## src/rtl/score_read_sequencer.sv

```systemverilog
// score_read_sequencer: walks the NW score matrix row-major, issuing diag/left/up
// RAM reads per cell and aligning en_read/count to the returning read data.
module score_read_sequencer #(
    parameter int N      = 8,
    parameter int M      = 8,
    parameter int ADDR_W = 7,
    parameter int RD_LAT = 1
) (
    input  logic                     clk,
    input  logic                     rst,
    input  logic                     start,
    input  logic                     cell_done,
    output logic                     ram_re,
    output logic [ADDR_W-1:0]        ram_addr,
    output logic                     en_read,
    output logic [1:0]               count,
    output logic [$clog2(N+1)-1:0]   row_i,
    output logic [$clog2(M+1)-1:0]   col_j,
    output logic                     busy,
    output logic                     done
);
    localparam int RW = $clog2(N+1);
    localparam int CW = $clog2(M+1);
    localparam logic [ADDR_W-1:0] STRIDE = ADDR_W'(M+1);

    typedef enum logic [1:0] {IDLE, ISSUE, WAIT, FIN} state_t;

    state_t             state, state_n;
    logic [1:0]         k, k_n;
    logic [RW-1:0]      i_n;
    logic [CW-1:0]      j_n;
    logic [ADDR_W-1:0]  base, base_n, addr_n;
    logic [RD_LAT-1:0]  vld;
    logic [1:0]         cnt [RD_LAT];
    logic               accept, last, wrap;

    assign ram_re  = state == ISSUE;
    assign busy    = state != IDLE;
    assign done    = state == FIN;
    assign en_read = vld[RD_LAT-1];
    assign count   = cnt[RD_LAT-1];

    always_comb begin
        accept = state == WAIT && cell_done && vld == '0;
        last   = row_i == RW'(N) && col_j == CW'(M);
        wrap   = col_j == CW'(M);
        state_n = state;
        k_n     = k;
        i_n     = row_i;
        j_n     = col_j;
        base_n  = base;
        case (state)
            IDLE:  state_n = start ? ISSUE : IDLE;
            ISSUE: begin
                k_n     = k == 2'd2 ? 2'd0 : k + 2'd1;
                state_n = k == 2'd2 ? WAIT : ISSUE;
            end
            WAIT: if (accept) begin
                state_n = last ? FIN : ISSUE;
                j_n     = last ? col_j : wrap ? CW'(1) : col_j + CW'(1);
                i_n     = !last && wrap ? row_i + RW'(1) : row_i;
                base_n  = !last && wrap ? base + STRIDE : base;
            end
            FIN: begin
                state_n = IDLE;
                i_n     = RW'(1);
                j_n     = CW'(1);
                base_n  = STRIDE;
            end
            default: state_n = IDLE;
        endcase
        // base holds i*(M+1); diag/left/up are fixed offsets from base+j
        addr_n = base_n + ADDR_W'(j_n) - (k_n == 2'd0 ? STRIDE + ADDR_W'(1) : k_n == 2'd1 ? ADDR_W'(1) : STRIDE);
    end

    always_ff @(posedge clk) begin
        if (rst) begin
            state    <= IDLE;
            k        <= 2'd0;
            row_i    <= RW'(1);
            col_j    <= CW'(1);
            base     <= STRIDE;
            ram_addr <= '0;
            vld      <= '0;
            for (int s = 0; s < RD_LAT; s++) cnt[s] <= 2'd0;
        end else begin
            state  <= state_n;
            k      <= k_n;
            row_i  <= i_n;
            col_j  <= j_n;
            base   <= base_n;
            if (state_n == ISSUE) ram_addr <= addr_n;
            vld[0] <= ram_re;
            cnt[0] <= ram_re ? k : 2'd0;
            for (int s = 1; s < RD_LAT; s++) begin
                vld[s] <= vld[s-1];
                cnt[s] <= cnt[s-1];
            end
        end
    end
endmodule

```

## config.mk

```make
export PLATFORM = asap7
export DESIGN_NAME = score_read_sequencer
export DESIGN_NICKNAME = d
export VERILOG_FILES = /design/src/rtl/score_read_sequencer.sv
export SDC_FILE = /design/constraint.sdc
export NUM_CORES = 1
export LEC_CHECK = 0
export BUFFER_PORTS_ARGS = -buffer_cell BUFx2_ASAP7_75t_R
export CAP_MARGIN = 20
export CORE_ASPECT_RATIO = 0.5
export CORE_MARGIN = 1
export CORE_UTILIZATION = 36
export CORNER = TC
export CTS_CLUSTER_SIZE = 8
export DETAILED_ROUTE_END_ITERATION = 16
export PLACE_DENSITY_LB_ADDON = 0.25
export SLEW_MARGIN = 20
export SYNTH_ARGS = -nofsm -noshare
export SYNTH_HDL_FRONTEND = slang
export SYNTH_SLANG_ARGS = --single-unit
```

## constraint.sdc

```tcl
# times in ps, capacitances in fF
create_clock -name clk -period 619 [get_ports clk]
set_input_delay 61.9 -clock clk [delete_from_list [all_inputs] [get_ports clk]]
set_output_delay 61.9 -clock clk [all_outputs]
set_load 1 [all_outputs]
```

==> run metrics, run 1 <==
final critical-path share of the clock period 0.940; min Tclk post-route between 500 and 600 ps; Fin. Hold Viols 0; R2R Setup Slk between 30 and 40 ps; Crit Path Category flop to flop; post-CTS setup buffer count 0; Die X 15.5 um; Congestion Overflow GR 0; Mapped Avg Cell Area 0.125 sq um; Worst Path Required about 670 ps; PwrDens about 3900 nW/um^2; Synth Register Bits 29; Hold WC Path Type primary input to flop; GRT Util Overall 0.0604; Power Total between 0.1 and 0.15 mW; post-layout util 0.415; Resize count post-CTS 0; RSZ-0062 raised after global routing false; CP endpoint kind flop; Post-Syn Area approximately 33 sq um; first-pass GRT wire length between 1 and 1.5 mm; Commonest cells post-synth INVx1 (35), DFFHQNx1 (29), NAND2x1 (21), AND2x2 (15); routability congestion estimate ~0.53; most numerous cell in the Yosys netlist INVx1; Vias 2,377; Max clock buf depth 2; Vias/cell between 6 and 7; Max-slew headroom 0.553; R2R depth 14; H-tree Lvls 2; TritonCTS clock tree done; Final Setup Violations 0; worst-margin pin slew 143 ps; Seq/Total Area, Yosys 0.259; crit-path max FO 7; DIE AREA 135 sq um; Vert. Die Dim 8.73 um; worst skew pair latency 54 ps; top cell type's share of synthesized area 0.259; Rows 24; largest net degree at the start of global routing 17; DRC viols 0; final setup TNS 0 ps; fmax 1.72 GHz; Pleak 33.6 nW; Clk Tree Root Cell BUFx4; dominant synthesized flop cell DFFHQNx1; clk slew on worst S/H paths 19 ps; share of layout cells above drive strength 1 0.387; drt pass-1 iters 3; starting density of the core 0.376; Yosys cell types 41; DRT iter0 DRCs 58; startpoint types flop; # diodes 0; CTS buffer count 5; Port-buffer cells 24; Peak VDD IR approximately 820 uV; Syn Nets 269; DR WL/cell about 1.9 um; Detailed Place HPWL between 400 and 500 um; CTS Hold Buffers Added 0; WP data arrival between 600 and 700 ps; number of max-cap violations 0; Final ANT Viol Nets 0; hold path depth 3; Syn Inst Count between 200 and 300; Core ar. 86.8 sq um; Area contributors post-synth DFFHQNx1 (26%), NAND2x1 (5.6%), XNOR2x2 (5.4%), INVx1 (4.7%), AND2x2 (4.0%); dominant cell type by area after synthesis DFFHQNx1; Max Slew Vio Count 0; vias in the first global route 2,192; skew final 2.87 ps; area delta synth->final 10.6%; final WL ~640 um; status finished, final reports clean; fin nets 300; synthesis warning total 1; top-level port count 25; CTS sink cnt 29; Async SR Flop Fraction 0
==> cell type report <==
class,instances,area [sq um]
Fill cell,459,50.7
Clock buffer,7,0.700
Timing Repair Buffer,35,2.71
Sequential cell,29,8.46
Tap cell,48,1.40
Multi-Input combinational cell,181,20.9
Inverter,40,1.88
==> state kept, by name (all words and copies together), names as in the netlist <==
name / cells
base: 7
ram_addr: 7
col_j: 4
row_i: 4
cnt: 2
k: 2
state: 2
en_read: 1
==> placed cells by master (no fill, tap or decap), drive strengths merged, types with 7 or more instances in the layout <==
cell / instances
AND4: 9
NOR2: 10
AOI211: 7
OA21: 11
NAND2: 21
DFFHQN: 29
AND3: 15
AND2: 15
OR2: 7
AO21: 12
OR3: 13
XNOR2: 13
BUF: 42
INV: 40
OA211: 7
==> stage by stage <==
stage / hold slack, ps / setup WS, ps / std cells / instance area [sq um]
5_1_grt: 40.9 / 11.8 / 340 / 36.1
6_report: 40.6 / 37.2 / 340 / 36.1
2_1_floorplan: 61.9 / 4.88 / 261 / 32.6
3_5_place_dp: 66.6 / 16.6 / 333 / 35.4
3_3_place_gp: 65.6 / 27.4 / 333 / 35.4
4_1_cts: 39.7 / 36.8 / 340 / 36.1
==> worst max-delay path, stage by stage (launching register included) <==
cell,delay [ps]
DFFHQNx1,55
INVx1,31
AND3x1,36
AND4x1,42
XNOR2x2,40
AND2x2,22
FAx1,106
INVx1,33
FAx1,29
NAND2x1,21
AO211x2,30
AO31x2,23
AND4x1,40
XNOR2x2,39
OA211x2,30
==> worst paths after layout <==
check	from	endpoint
setup / recovery	state[1]	ram_addr[4]
hold / removal	start	state[0]
setup reg to reg	state[1]	ram_addr[4]
hold reg to reg	k[1]	cnt[0][1]
==> metal layers <==
| metal | vias to the layer above | global-route usage | routed length (um) |
|---|---|---|---|
| M1 | 957 | - | - |
| M2 | 1293 | 0.149 | 292 |
| M3 | 102 | 0.107 | 277 |
| M4 | 23 | 0.0192 | 46 |
| M5 | 2 | 0.0176 | 20 |
| M6 | 0 | 0 | 0 |
| M7 | - | 0 | 0 |
==> power breakdown <==
part | leakage, nW | internal, mW | switching [mW]
clock | 0.801 | 0.0191 | 0.0191
combinational | 26.5 | 0.0209 | 0.0209
sequential | 6.39 | 0.0600 | 0.00190
==> cell families (layout without fill, tap and decap cells) <==
logic type	Yosys count	in the layout	share of synthesized area
AND/OR/NAND/NOR	106	106	0.305
AO/OA/AOI/OAI	57	57	0.242
buffers and inverters	51	82	0.0997
flip-flops	29	29	0.259
XOR/XNOR	13	13	0.0648
adder cells (fa/ha/maj)	5	5	0.0291
Power figures use the tool's default switching activity.
==> inputs of run 2 (changes only) <==
- CORE_UTILIZATION: 36 -> 54
==> run 2 against run 1 <==
- clock skew is 0.067 ps lower
- sequential power about the same
- setup slack got worse by 8.1 ps
- die area decreased by 28%
- largest cell class unchanged
- register-to-register slack lost 8 ps
- cell count shrank 3.5%
- largest power group unchanged
- core utilization up 18 points
==> run metrics, run 2 (synthesis results as in run 1) <==
final cell count without fillers ~330; crit path max-delay cell type FAx1; Final ANT Viol Nets 0; Rows 20; first-pass GRT wire length ~960 um; Peak VDD IR around 2300 uV; vias in the first global route around 2.1k; CP endpoint kind flop; # fillers 320; RR Endpoint ram_addr[4]; # diodes 0; Congestion Overflow GR 0; final WL slightly below 600 um; Max clock buf depth 2; min Tclk post-route approximately 590 ps; Detailed Place HPWL around 470 um; placed cells 320; skew final approximately 2.8 ps; Worst Hold End state[0]; DIE AREA 97.4 sq um; Pleak ~33 nW; hold path depth 3; Core ar. just under 60 sq um; area delta synth->final 8.76%; final setup TNS 0 ps; R2R depth 13; Hold WC Path Type primary input to flop; RR Startpoint col_j[0]; Max Slew Vio Count 0; fmax roughly 1.7 GHz; Max-slew headroom 0.552; WP buf/inv 1; Crit Path Category flop to flop; drt pass-1 iters 3; number of max-cap violations 0; Top delay family on crit path simple AND/OR/NAND/NOR gates; DRT iter0 DRCs 39; CTS Hold Buffers Added 0; CTS buffer count 5; Worst Path Required about 670 ps; clk slew on worst S/H paths approximately 19 ps; Die X 13.0 um; largest net degree at the start of global routing 17; status finished, final reports clean; Clk Tree Root Cell BUFx4; share of layout cells above drive strength 1 0.378; top-level port count 25; Largest regs base (7), ram_addr (7); Fin. Hold Viols 0; DRC viols 0; Vert. Die Dim roughly 7.5 um; final critical-path share of the clock period 0.953; post-CTS setup buffer count 0; worst-margin pin slew approximately 140 ps; TritonCTS clock tree done; R2R Setup Slk between 20 and 30 ps; Vias/cell 7.29; Final Setup Violations 0; Power Total roughly 0.14 mW; CTS sink cnt 29; routability congestion estimate approximately 0.57; cell mode on critical path AND4x1; startpoint types flop; fin nets roughly 300; RSZ-0062 raised after global routing false; PwrDens about 4000 nW/um^2; GRT Util Overall 0.0767; WP data arrival between 600 and 700 ps; Resize count post-CTS 0; commonest non-fill, non-tap cells in the layout INVx1 (35), DFFHQNx1 (29), BUFx2 (25), NAND2x1 (21), AND2x2 (15); crit-path max FO 8; commonest non-fill, non-tap cell in the layout INVx1; delay of the slowest cell on the worst path roughly 100 ps; H-tree Lvls 2; Stages on worst setup path 13; worst skew pair latency approximately 54 ps; Port-buffer cells 24; post-layout util 0.599; DR WL/cell 1.80 um; Vias approximately 2.4k; starting density of the core 0.551; hold_sp start; ordered cell list for the critical path AND4x1 > AND4x1 > XNOR2x2 > AND2x2 > FAx1 > INVx1 > FAx1 > NAND2x1 > AO211x2 > AO31x2 > AND4x1 > XNOR2x2 > OA211x2
## run 2: cell types whose count changed in the layout (fill, tap and decap cells not counted)
cell,change
BUFx3,-4
## run 2: power by group
part           leakage [nW]  total (mW)  switching (mW)  internal (mW)
clock network         0.801      0.0382          0.0191         0.0191
logic                  25.6      0.0418          0.0209         0.0209
registers              6.39      0.0620         0.00198         0.0600
## run 2: metal layers
metal / up-vias / share of wire / global-route usage / routed length (um)
M6: 0 / 0 / 0 / 0
M2: 1271 / 0.41 / 0.188 / 244
M4: 19 / 0.11 / 0.0295 / 66
M7: - / 0 / 0 / 0
M5: 0 / 0.019 / 0.0146 / 11
M3: 150 / 0.45 / 0.143 / 269
M1: 950 / - / - / -
## run 2: worst reg2reg max path: cells and delay by family, from the launching register on
| family | cells | stage delay, ps |
|---|---|---|
| xor+xnor | 2 | 79 |
| simple gates | 5 | 173 |
| buf+inv | 1 | 32 |
| flops | 1 | 84 |
| compound gates | 3 | 83 |
| fa+ha+maj | 2 | 134 |
## run 2: metrics by stage
stage	hold WS (ps)	cell area (sq um)	setup slack, ps
after global placement	65.0	34.7	27.3
after global routing	39.1	35.5	1.62
after floorplan	61.9	32.6	4.88
after detailed placement	66.1	34.7	21.5
final	39.9	35.5	29.2
after CTS	39.2	35.4	23.3
## run 2: area by class of cell
type / count / area, sq um / share of cell area
inverter: 40 / 1.88 / 0.0530
tap: 40 / 1.17 / 0.0329
timing repair buffer: 31 / 2.36 / 0.0666
sequential: 29 / 8.46 / 0.238
clock buffer: 7 / 0.700 / 0.0197
multi-input combinational: 181 / 20.9 / 0.589
## run 2: how the worst max path moves through the flow
stage                   start           to  slack [ps]
global route         row_i[0]  ram_addr[6]           2
global placement     col_j[0]  ram_addr[6]          27
finish               col_j[0]  ram_addr[4]          29
detailed placement  cell_done  ram_addr[6]          21
floorplan            state[1]  ram_addr[6]           5
CTS                  col_j[0]  ram_addr[4]          23
==> inputs of run 3 (changes only) <==
--- a/config.mk
+++ b/config.mk
@@ -16,2 +16,3 @@
 export PLACE_DENSITY_LB_ADDON = 0.25
+export SKIP_CTS_REPAIR_TIMING = 1
 export SLEW_MARGIN = 20
==> constraint.sdc (replaced) <==
# times in ps, capacitances in fF
create_clock -name clk -period 619 [get_ports clk]
set_input_delay 92.85 -clock clk [delete_from_list [all_inputs] [get_ports clk]]
set_output_delay 92.85 -clock clk [all_outputs]
set_load 1 [all_outputs]
==> run 3 against run 2 <==
- clock power is essentially flat
- core utilization increased by 0.47 points
- maximum frequency grew 2.7%
- largest cell class unchanged
==> run metrics, run 3 (synthesis results as in run 1) <==
status finished, final reports clean; crit-path max FO 6; commonest non-fill, non-tap cell in the layout INVx1; WP data arrival a little over 600 ps; worst hold slack roughly 65 ps; Final Setup Violations 0; crit path max-delay cell type FAx1; post-layout util 0.604; final WL roughly 600 um; Power Total ~0.14 mW; Largest regs base (7), ram_addr (7); area delta synth->final 9.61%; drt pass-1 iters 4; Rows 20; number of max-cap violations 0; DIE AREA between 90 and 100 sq um; delay of the slowest cell on the worst path approximately 98 ps; Detailed Place HPWL 474 um; GRT Util Overall 0.0800; hold_sp k[1]; routed wl M4 between 50 and 60 um; # diodes 0; Core ar. ~60 sq um; ordered cell list for the critical path INVx1 > OR4x1 > AND4x1 > XNOR2x2 > AND2x2 > FAx1 > INVx1 > FAx1 > NAND2x1 > AO211x2 > AO31x2 > AND4x1 > XNOR2x2 > OA211x2; Clk pwr share 0.270; CP endpoint kind flop; min Tclk post-route between 500 and 600 ps; Sw Share 0.297; routed wl M3 278 um; RR Startpoint row_i[0]; Max clock buf depth 2; Fin. Hold Viols 0; largest net degree at the start of global routing 17; share of layout cells above drive strength 1 0.388; H-tree Lvls 2; CTS buffer count 5; M2 WL about 250 um; Sequential Power Share 0.434; Max Slew Vio Count 0; vias in the first global route roughly 2.2k; final critical-path share of the clock period 0.928; RSZ-0062 raised after global routing false; Port-buffer cells 24; clk slew on worst S/H paths around 20 ps; Hold WC Path Type flop to flop; Die X around 13 um; DR WL/cell ~1.8 um; fin nets between 200 and 300; TritonCTS clock tree done; Final ANT Viol Nets 0; skew final between 2 and 3 ps; worst skew pair latency between 50 and 60 ps; routability congestion estimate roughly 0.57; Switching Power roughly 0.042 mW; Vias ~2.4k; Crit Path Category flop to flop; Worst Path Required around 670 ps; DRC viols 0; Internal between 0.1 and 0.15 mW; worst-margin pin slew roughly 140 ps; Crit. Startpoint row_i[0]; Vert. Die Dim 7.50 um; Clk Tree Root Cell BUFx4; Vias/cell 7.31; R2R Setup Slk 45 ps; Congestion Overflow GR 0; final setup TNS 0 ps; fmax 1.74 GHz; Pleak approximately 33 nW; DRT iter0 DRCs between 40 and 50; first-pass GRT wire length 995 um; top-level port count 25; Max-slew headroom 0.552; Gate power share 0.296; Peak VDD IR 2310 uV; starting density of the core 0.551; CTS sink cnt 29; startpoint types flop; commonest non-fill, non-tap cells in the layout INVx1 (35), DFFHQNx1 (29), BUFx2 (25), NAND2x1 (21), AND2x2 (15); PwrDens around 4000 nW/um^2
-- run 3: changes by cell type in the layout (fill, tap and decap cells not counted) --
cell,change
AND3x1,-1
AND3x2,+1
BUFx3,+3
-- run 3: final timing paths --
path / endpoint / cells past startpoint
max reg2reg: ram_addr[4] / 14
min: cnt[0][1] / 1
max: ram_addr[4] / 14
min reg2reg: cnt[0][1] / 1
-- run 3: final cells by class --
cell class / instances / area, sq um
multi-input combinational: 181 / 20.9
inverter: 40 / 1.88
fill: 317 / 23.4
timing repair buffer: 34 / 2.62
clock buffer: 7 / 0.700
sequential: 29 / 8.46
tap: 40 / 1.17
-- run 3: per-stage QoR --
step	cells	area, sq um	worst slack (ps)
after floorplan	261	32.6	2.78
after detailed placement	324	35.1	4.77
after global routing	331	35.8	21.9
after CTS	331	35.8	44.5
after global placement	324	35.1	16.0
final	331	35.8	44.7
-- run 3: critical path: cells and delay by family, from the launching register on --
kind / cells / cell delay, ps
and+or+nand+nor: 5 / 161
adders and majority gates: 2 / 130
AOI/OAI and AO/OA: 3 / 84
xor gates and xnor gates: 2 / 77
DFF: 1 / 64
buffers and inverters: 2 / 51
-- run 3: routing by layer --
metal  vias to the layer above  share of wire  track usage
M7                           -              0            0
M2                        1295           0.41        0.192
M1                         956              -            -
M4                          27          0.097       0.0283
M6                           0              0            0
M5                           0          0.028       0.0245
M3                         141           0.46        0.148
-- run 3: power groups by stage --
stage               combinational [mW]  sequential (mW)  clock (mW)
floorplan                       0.0356           0.0634           0
detailed placement              0.0424           0.0642           0
CTS                             0.0425           0.0620      0.0390
global placement                0.0420           0.0641           0
global route                    0.0444           0.0620      0.0411
finish                          0.0423           0.0619      0.0385
